==> config.mk <==
export PLATFORM = asap7
export DESIGN_NAME = fbindct_bram_wb
export DESIGN_NICKNAME = d
export VERILOG_FILES = /design/src/rtl/fbindct_bram_wb.sv
export SDC_FILE = /design/constraint.sdc
export NUM_CORES = 1
export LEC_CHECK = 0
export ABC_CLOCK_PERIOD_IN_PS = 179
export BUFFER_PORTS_ARGS = -buffer_cell BUFx2_ASAP7_75t_R
export CELL_PAD_IN_SITES_DETAIL_PLACEMENT = 1
export CELL_PAD_IN_SITES_GLOBAL_PLACEMENT = 1
export CORE_ASPECT_RATIO = 2
export CORE_UTILIZATION = 40
export CORNER = BC
export DETAILED_ROUTE_END_ITERATION = 10
export PLACE_DENSITY = 0.74
export SYNTH_ARGS = -nofsm -noshare
export SYNTH_HDL_FRONTEND = slang
export SYNTH_SLANG_ARGS = --single-unit
==> constraint.sdc <==
# times in ps, capacitances in fF
create_clock -name clk -period 179 [get_ports clk]
set_input_delay 26.85 -clock clk [delete_from_list [all_inputs] [get_ports clk]]
set_output_delay 26.85 -clock clk [all_outputs]
set_load 0.5 [all_outputs]
==> src/rtl/fbindct_bram_wb.sv <==
// Purpose : binDCT write-back. Captures coefficient rows, splits each into BRAM words and
//           writes them into output partition A or B. Toggles ps_irq when a partition is full.
// Latency : word 0 of a row is written in the cycle after capture, then one word per cycle.
// Backpressure: wb_ready is low while a row cannot be taken. A row offered while wb_ready is
//           low is dropped and sets the sticky wb_error.
// Optional feature: FBINDCT_WB_SKID_EN adds a one-row skid register so rows can arrive
//           back-to-back at one row per WPR cycles.
//
// Ports:
//   clk, rst               sole clock (rising edge) and synchronous active-high reset
//   wb_start, wb_partition arm a block; partition 0 = A (OUT_BASE), 1 = B (OUT_BASE+DATA_DEPTH)
//   dct_valid, dct_coef    row strobe and row; coefficient k is at [k*OUT_WIDTH +: OUT_WIDTH]
//   wb_ready               a row is accepted this cycle
//   bram_addr/wrdata/en/we BRAM write port; all outputs are registered
//   ps_irq                 toggles once per completed partition
//   wb_error               sticky; a row arrived while wb_ready was low
module fbindct_bram_wb #(
    parameter int DATA_WIDTH = 32,
    parameter int ADDR_WIDTH = 13,
    parameter int DATA_DEPTH = 512,
    parameter int OUT_BASE   = 1024,
    parameter int ROW_DIM    = 8,
    parameter int OUT_WIDTH  = 16
) (
    input  logic                           clk,
    input  logic                           rst,
    input  logic                           wb_start,
    input  logic                           wb_partition,
    input  logic                           dct_valid,
    input  logic [ROW_DIM*OUT_WIDTH-1:0]   dct_coef,
    output logic                           wb_ready,
    output logic [ADDR_WIDTH-1:0]          bram_addr,
    output logic [DATA_WIDTH-1:0]          bram_wrdata,
    output logic                           bram_en,
    output logic                           bram_we,
    output logic                           ps_irq,
    output logic                           wb_error
);

    localparam int ROW_W = ROW_DIM * OUT_WIDTH;
    localparam int WPR   = ROW_W / DATA_WIDTH;
    localparam int ROWS  = DATA_DEPTH / WPR;
    localparam int WW    = (WPR > 1) ? $clog2(WPR) : 1;
    localparam int RW    = (ROWS > 1) ? $clog2(ROWS) : 1;

    localparam logic [WW-1:0]         WLAST  = WW'(WPR - 1);
    localparam logic [RW-1:0]         RLAST  = RW'(ROWS - 1);
    localparam logic [ADDR_WIDTH-1:0] BASE_A = ADDR_WIDTH'(OUT_BASE);
    localparam logic [ADDR_WIDTH-1:0] BASE_B = ADDR_WIDTH'(OUT_BASE + DATA_DEPTH);
    localparam logic [ADDR_WIDTH-1:0] WPR_A  = ADDR_WIDTH'(WPR);

    typedef enum logic [1:0] {IDLE, ARMED, WRITE, DONE} state_t;

    state_t                  state_q;
    logic                    part_q;
    logic [RW-1:0]           row_q;
    logic [WW-1:0]           word_q;
    logic [ROW_W-1:0]        rowreg_q;
    logic                    ready_q;
    logic [ADDR_WIDTH-1:0]   addr_q;
    logic [DATA_WIDTH-1:0]   wrdata_q;
    logic                    en_q;
    logic                    irq_q;
    logic                    err_q;

    logic [WW-1:0]           word_nx_d;
    logic [RW-1:0]           row_nx_d;

`ifdef FBINDCT_WB_SKID_EN
    logic [ROW_W-1:0]        skid_q;
    logic                    skid_vld_q;
`endif

    always_comb begin
        word_nx_d = word_q + 1'b1;
        row_nx_d  = row_q + 1'b1;
    end

    function automatic logic [ADDR_WIDTH-1:0] word_addr(input logic p,
                                                        input logic [RW-1:0] r,
                                                        input logic [WW-1:0] w);
        return (p ? BASE_B : BASE_A) + ADDR_WIDTH'(r) * WPR_A + ADDR_WIDTH'(w);
    endfunction

    always_ff @(posedge clk) begin
        if (rst) begin
            state_q  <= IDLE;
            part_q   <= 1'b0;
            row_q    <= '0;
            word_q   <= '0;
            rowreg_q <= '0;
            ready_q  <= 1'b0;
            addr_q   <= '0;
            wrdata_q <= '0;
            en_q     <= 1'b0;
            irq_q    <= 1'b0;
            err_q    <= 1'b0;
`ifdef FBINDCT_WB_SKID_EN
            skid_q     <= '0;
            skid_vld_q <= 1'b0;
`endif
        end else begin
            en_q <= 1'b0;
            case (state_q)
                IDLE: begin
                    if (wb_start) begin
                        part_q  <= wb_partition;
                        row_q   <= '0;
                        err_q   <= 1'b0;
                        ready_q <= 1'b1;
                        state_q <= ARMED;
                    end
                end
                ARMED: begin
                    if (dct_valid) begin
                        rowreg_q <= dct_coef;
                        word_q   <= '0;
                        en_q     <= 1'b1;
                        addr_q   <= word_addr(part_q, row_q, '0);
                        wrdata_q <= dct_coef[DATA_WIDTH-1:0];
`ifdef FBINDCT_WB_SKID_EN
                        // The last row of a partition must never leave a row in the skid.
                        ready_q  <= (row_q != RLAST);
`else
                        ready_q  <= 1'b0;
`endif
                        state_q  <= WRITE;
                    end
                end
                WRITE: begin
                    if (word_q != WLAST) begin
                        word_q   <= word_nx_d;
                        en_q     <= 1'b1;
                        addr_q   <= word_addr(part_q, row_q, word_nx_d);
                        wrdata_q <= rowreg_q[int'(word_nx_d)*DATA_WIDTH +: DATA_WIDTH];
`ifdef FBINDCT_WB_SKID_EN
                        if (dct_valid && ready_q) begin
                            skid_q     <= dct_coef;
                            skid_vld_q <= 1'b1;
                            ready_q    <= 1'b0;
                        end
`endif
                    end else if (row_q == RLAST) begin
                        ready_q <= 1'b0;
                        irq_q   <= ~irq_q;
                        state_q <= DONE;
                    end else begin
                        row_q <= row_nx_d;
`ifdef FBINDCT_WB_SKID_EN
                        // Chain the next row without a gap: from the skid if it holds one,
                        // otherwise straight from the input when a row arrives this cycle.
                        if (skid_vld_q || (dct_valid && ready_q)) begin
                            rowreg_q   <= skid_vld_q ? skid_q : dct_coef;
                            wrdata_q   <= skid_vld_q ? skid_q[DATA_WIDTH-1:0]
                                                     : dct_coef[DATA_WIDTH-1:0];
                            skid_vld_q <= 1'b0;
                            word_q     <= '0;
                            en_q       <= 1'b1;
                            addr_q     <= word_addr(part_q, row_nx_d, '0);
                            ready_q    <= (row_nx_d != RLAST);
                        end else begin
                            ready_q <= 1'b1;
                            state_q <= ARMED;
                        end
`else
                        ready_q <= 1'b1;
                        state_q <= ARMED;
`endif
                    end
                end
                DONE: begin
                    state_q <= IDLE;
                end
                default: begin
                    ready_q <= 1'b0;
                    state_q <= IDLE;
                end
            endcase
            // Placed after the case so a dropped row in the same cycle as wb_start still
            // leaves the error flag set.
            if (dct_valid && !ready_q) begin
                err_q <= 1'b1;
            end
        end
    end

    assign wb_ready    = ready_q;
    assign bram_addr   = addr_q;
    assign bram_wrdata = wrdata_q;
    assign bram_en     = en_q;
    assign bram_we     = en_q;
    assign ps_irq      = irq_q;
    assign wb_error    = err_q;

endmodule

==> results of run 1 <==
final cells by class:
cell class | instances | share of cell area (%)
clock buffer | 26 | 4.444
clock inverter | 6 | 0.5021
inverter | 126 | 3.247
multi-input combinational | 569 | 36.11
sequential | 185 | 30.99
tap | 188 | 3.147
tie | 2 | 0.05021
timing repair buffer | 443 | 21.51
metrics by stage:
step / utilization [%] / hold slack, ps / TNS, ps
after CTS: 53.07 / 0.05762 / -6.731
final: 54.09 / 0.8871 / -119.9
after detailed placement: 46.42 / 35.40 / -481.5
after global placement: 46.42 / 35.03 / -352.8
after global routing: 54.09 / -0.06381 / -279.6
after floorplan: - / 34.02 / 0
per-layer routing:
metal | up-vias | share of wire (%)
M1 | 4178 | -
M2 | 5885 | 40
M3 | 600 | 49
M4 | 70 | 9.1
M5 | 0 | 2.2
M6 | 0 | 0
M7 | - | 0
critical path: cells and delay by family, from the launching register on:
kind,cells,cell delay (ps)
flip-flops,1,42
buffers and inverters,3,55
AO/OA/AOI/OAI,1,21
AND/OR/NAND/NOR,2,48
registers in the layout, indices dropped and copies added, names as in the netlist, 2 cells and up:
register and count:
bram_wrdata 32, row_q 7, bram_addr 10, state_q 2, rowreg_q 128
worst max path at each step:
| stage | cells after the start | endpoint | slack (ps) |
|---|---|---|---|
| 2_1_floorplan | 8 | rowreg_q[90] | 2 |
| 3_3_place_gp | 7 | rowreg_q[90] | -9 |
| 3_5_place_dp | 7 | rowreg_q[82] | -13 |
| 4_1_cts | 6 | bram_addr[2] | -3 |
| 5_1_grt | 6 | rowreg_q[82] | -12 |
| 6_report | 6 | rowreg_q[82] | -10 |
power by group:
| part | switching (mW) | internal [mW] | leakage [nW] |
|---|---|---|---|
| clock | 0.704 | 1.28 | 8.33 |
| combinational | 0.325 | 0.435 | 81.8 |
| sequential | 0.0601 | 1.72 | 30.4 |
| total | 1.09 | 3.43 | 121 |
cell families (layout without fill, tap and decap cells):
kind of cell           Yosys count  in the layout  synth area share, %
AOI/OAI and AO/OA              321            321                30.72
and+or+nand+nor                248            248                17.24
buffers and inverters          222            601                10.46
DFF                            185            185                41.55
other                            1              2              0.03369
layout by cell type, fill, tap and decap left out, drive strengths merged, types with 3 or more instances in the layout:
cell	count
BUF	469
OA211	196
DFFHQN	185
INV	131
NAND2	108
OR3	45
OR2	44
AO21	33
OAI21	17
OR4	16
AO32	15
OA31	14
AO221	13
AOI211	12
AND2	11
AND3	8
OA21	7
NOR2	6
AO31	5
OA222	4
AND4	3
OR5	3
repair_timing:
action	4_1_cts	5_1_grt
gates cloned	0	2
gates resized for setup	11	36
endpoints found under the hold margin	105	8
pin swaps	0	19
hold buffers	165	8
setup buffers	4	7
endpoints found under the setup margin	6	102
==> metrics.md, run 1 <==
| Metric | Value |
|---|---|
| Outcome | finished, violations left |
| Violated checks | negative setup slack |
| Most instantiated cells after synthesis | OA211x2, DFFHQNx1, INVx1, NAND2x1, BUFx2 |
| Crit path launch | state_q[1] |
| Clock slew at reported path FFs | ~11 ps |
| Synth unique cells | 35 |
| Hold Path Class | input pin to flip-flop |
| Starting Density | between 40% and 50% |
| Die extent in y | ~27 µm |
| Static Leakage | roughly 120 nW |
| Core area | around 320 µm² |
| #FFs+latches synth | 185 |
| H-tree depth | 4 |
| IO buf count | 180 |
| Clock skew | approximately 6.3 ps |
| Sequential cell area fraction in the yosys report | between 40% and 50% |
| Mapped Area | between 100 and 150 µm² |
| I/O pins | approximately 180 |
| Vias in the first global route | about 10000 |
| FF+latch area | between 50 and 60 µm² |
| Post-Syn Area per Cell | around 0.13 µm² |
| Post-Syn Instances | approximately 980 |
| Gr busiest metal | M2 |
| Largest net degree at the start of global routing | 40 |
| Period utilisation layout | 105.5% |
| GR Overflow Total | 0 |
| Overall power | between 4 and 5 mW |
| Fin. Hold Viols | 0 |
| Hold Path Sink | rowreg_q[30] |
| Fin. max-slew vios | 0 |
| CP endpoint kind | flip-flop |
| Crit path time final | about 190 ps |
| Worst Setup Path Type | flip-flop to flip-flop |
| Placement Setup Slack | -12.96 ps |
| Synth Flop Type | DFFHQNx1 |
| # diodes | 0 |
| Worst-margin pin slew | around 65 ps |
| Fill cells | between 2000 and 2500 |
| Site row count | 94 |
| Placed cell count | roughly 1300 |
| Synth area leaders | DFFHQNx1, OA211x2, NAND2x1 |
| Setup violators final | 39 |
| 1st-pass router iterations | 4 |
| CTS Buf Count | 17 |
| Synth top area share | around 42% |
| # DRC | 0 |
| Worst setup margin | -9.861 ps |
| Routed length per instance | 2.336 µm |
| Worst skew pair latency | between 60 and 70 ps |
| CP max-delay cell | DFFHQNx1 |
| Worst path cell trace | INVx2, OR3x4, BUFx10, BUFx4f, NAND2x1, OA211x2 |
| Total Die Area | about 400 µm² |
| Final GP Congestion | between 0.5 and 0.6 |
| Reg2reg end | rowreg_q[82] |
| CP Launch Type | flip-flop |
| Share of cells above drive strength 1 | between 50% and 60% |
| R2r setup slk | -10 ps |
| Placed cell area | 149.5 µm² |
| Total Routing Usage GR | a little over a tenth |
| Worst-path fanout max | 33 |
| Detailed-placement wirelength estimate | roughly 2.4 mm |
| Critical path's largest stage delay | 42 ps |
| Drt total wl | 3.609 mm |
| CP arrival | 239 ps |
| Maximum VDD drop | 0.01011 V |
| TritonCTS clock tree | built |
| CTS Root Cell | BUFx8 |
| Wire length on M4 | between 300 and 400 µm |
| Area Overhead vs Synth | 34.20% |
| Max Fclk | approximately 5.3 GHz |
| Cells on worst reg2reg path | 6 |
| RSZ-0062 raised after global routing | yes |
| Routing usage on M4 | approximately 3.4% |
| Antenna viol nets, final | 0 |
| First-pass GRT wire length | roughly 5.5 mm |
| M2 GRT Util | between 20% and 30% |
| Data required, critical path | 229 ps |
| RR Startpoint | state_q[1] |
| Final Instance Area | 174.2 µm² |
| Hold path cells | 3 |
| Routed wl M3 | around 1.8 mm |
| Synth area leader | DFFHQNx1 |
| Via-to-Cell Ratio | 6.947 |
| Die Wd | between 10 and 15 µm |
| Hold Path Origin | dct_coef[30] |
| Vias | 10733 |
| M2 WL | 1.434 mm |
| Top-count cell post-synth | OA211x2 |
| Max_cap viols | 0 |
| Area of the multi-input gates | approximately 63 µm² |
| Final nets | ~1500 |
| Fin cells | 1545 |
| M3 Use GR | 21.44% |
| Max Root-Sink Buffers | 2 |
| CTS Sinks | ~190 |
| Ys Warns | 1 |
| Pwr dens | approximately 26000 nW/µm² |
| Starting DRT DRC Count | 270 |
| Post-synth ARST share | 0% |
| Relative max-transition margin | roughly 80% |
Power figures use the tool's default switching activity.
==> inputs of run 2 (changes only) <==
--- a/config.mk
+++ b/config.mk
@@ -14,6 +14,7 @@
 export CORNER = BC
 export DETAILED_ROUTE_END_ITERATION = 10
 export PLACE_DENSITY = 0.74
+export SETUP_SLACK_MARGIN = 40.0
 export SYNTH_ARGS = -nofsm -noshare
 export SYNTH_HDL_FRONTEND = slang
 export SYNTH_SLANG_ARGS = --single-unit
==> metrics.md, run 2 (synthesis results as in run 1) <==
| Metric | Value |
|---|---|
| Clock skew | 6.057 ps (-0.2090 ps) |
| CP endpoint kind | flip-flop |
| Detailed-placement wirelength estimate | 2.373 mm (-1.9%) |
| GR Overflow Total | 0 (unchanged) |
| CP Launch Type | flip-flop |
| Top reg by flops | rowreg_q |
| Fin cells | 1604 (+3.8%) |
| Pwr dens | 24210 nW/µm² (-6.8%) |
| Static Leakage | 135.0 nW (+12%) |
| Area of the multi-input gates | 64.22 µm² (+2.1%) |
| Max Fclk | 5.187 GHz (-2.0%) |
| Site row count | 94 (unchanged) |
| Share of cells above drive strength 1 | 61.37% (+4.3 points) |
| Final setup TNS | -486.8 ps (-366.9 ps) |
| CTS Sinks | 185 (unchanged) |
| Routed length per instance | 2.405 µm (+3.0%) |
| Setup violators final | 86 (+120%) |
| Worst setup margin | -13.80 ps (-3.939 ps) |
| Fill cells | 2282 (+4.3%) |
| Starting Density | 40.31% (unchanged) |
| Fin. Hold Viols | 0 (unchanged) |
| Final nets | 1536 (+4.0%) |
| Placed cell area | 148.9 µm² (-0.41%) |
| Fin. max-slew vios | 0 (unchanged) |
| IO buf count | 180 (unchanged) |
| Period utilisation layout | 107.7% (+2.2 points) |
| Data required, critical path | 235 ps (+6 ps) |
| Drt total wl | 3.858 mm (+6.9%) |
| H-tree depth | 4 (unchanged) |
| Die extent in y | 27.48 µm (unchanged) |
| Starting DRT DRC Count | 322 (+19%) |
| Fin util | 57.03% (+2.9 points) |
| CTS Buf Count | 17 (unchanged) |
| Max reg flops | 128 (unchanged) |
| Vias in the first global route | 10449 (+0.77%) |
| RSZ-0062 raised after global routing | yes |
| Crit path time final | 192.8 ps (+3.939 ps) |
| TritonCTS clock tree | built |
| Vias | 11200 (+4.4%) |
| Final GP Congestion | 0.5628 (+1.7%) |
| Outcome | finished, violations left |
| Antenna viol nets, final | 0 (unchanged) |
| Die Wd | 14.74 µm (unchanged) |
| FF+latch area | 53.99 µm² (unchanged) |
| Area Overhead vs Synth | 41.49% |
| 1st-pass router iterations | 4 (unchanged) |
| # diodes | 0 (unchanged) |
| Placed cell count | 1322 (-0.53%) |
| Total Die Area | 404.9 µm² (unchanged) |
| Max Root-Sink Buffers | 2 (unchanged) |
| Largest net degree at the start of global routing | 56 (+40%) |
| Worst skew pair latency | 61 ps (about the same) |
| Violated checks | negative setup slack |
| I/O pins | 183 (unchanged) |
| Worst-path fanout max | 28 (-15%) |
| Hold Path Class | input pin to flip-flop |
| Max_cap viols | 0 (unchanged) |
| Worst Setup Path Type | flip-flop to flip-flop |
| Hold Slack | 1.899 ps (+1.012 ps) |
| Final Instance Area | 183.7 µm² (+5.4%) |
| Most common cell after layout, fill and taps aside | BUFx2 |
| # DRC | 0 (unchanged) |
| CP arrival | 249 ps (+10 ps) |
| Worst-margin pin slew | 76.37 ps (+11.30 ps) |
| CTS Root Cell | BUFx8 |
| Clock slew at reported path FFs | 13 ps (about the same) |
| Most frequent cells in the layout | BUFx2, OA211x2, DFFHQNx1, BUFx3, INVx1 |
| Total Routing Usage GR | 10.86% (+0.083 points) |
| Core area | 322.1 µm² (unchanged) |
| Relative max-transition margin | 76.14% (-3.5 points) |
| First-pass GRT wire length | 5.564 mm (+0.51%) |
| Via-to-Cell Ratio | 6.983 (+0.51%) |
| Maximum VDD drop | 0.009600 V (-5.0%) |
## run 2: worst paths after layout
kind	slack, ps	startpoint	cells past startpoint	to
max	-14	state_q[1]	6	rowreg_q[108]
max reg2reg	-14	state_q[1]	6	rowreg_q[108]
min	2	dct_coef[18]	3	rowreg_q[18]
min reg2reg	39	row_q[6]	1	row_q[6]
## run 2: timing repair
| action | 4_1_cts | 5_1_grt |
|---|---|---|
| hold buffers | 164 | 5 |
| setup endpoints to repair | 232 | 233 |
| setup buffers | 24 | 41 |
| endpoints found under the hold margin | 103 | 5 |
| gates cloned | 5 | 11 |
| gates resized for setup | 69 | 111 |
| pin swaps | 25 | 33 |
## run 2: power breakdown
group          switching (mW)  internal, mW  leakage (nW)  total, mW
Sequential             0.0651          1.72          30.4       1.79
Combinational           0.357         0.518          97.3      0.875
Clock                   0.673          1.11          7.26       1.78
## run 2: area by class of cell
type / count / share of cell area (%)
multi-input combinational: 570 / 34.97
sequential: 185 / 29.39
tie: 2 / 0.04763
timing repair buffer: 501 / 25.37
clock buffer: 26 / 3.755
inverter: 126 / 3.175
clock inverter: 6 / 0.3096
tap: 188 / 2.985
## run 2: worst max-delay path, stage by stage (launching register included)
cell	delay, ps
DFFHQNx1	42
INVx2	8
OR3x4	40
BUFx6f	19
BUFx16f	15
OR2x2	24
OA211x2	25
## run 2: per-layer routing
metal / global-route usage [%] / wire (µm) / up-vias
M7: 0 / 0 / -
M1: - / - / 4297
M5: 2.971 / 103 / 0
M4: 3.295 / 354 / 91
M2: 25.32 / 1481 / 6165
M3: 21.57 / 1919 / 647
M6: 0 / 0 / 0
## run 2: stage by stage
step                      power [mW]  worst slack (ps)
after global routing           4.542            -9.293
final                          4.447            -13.80
after global placement         2.464            -7.363
after CTS                      4.351           -0.9716
after detailed placement       2.471            -8.987
after floorplan                2.302             4.048
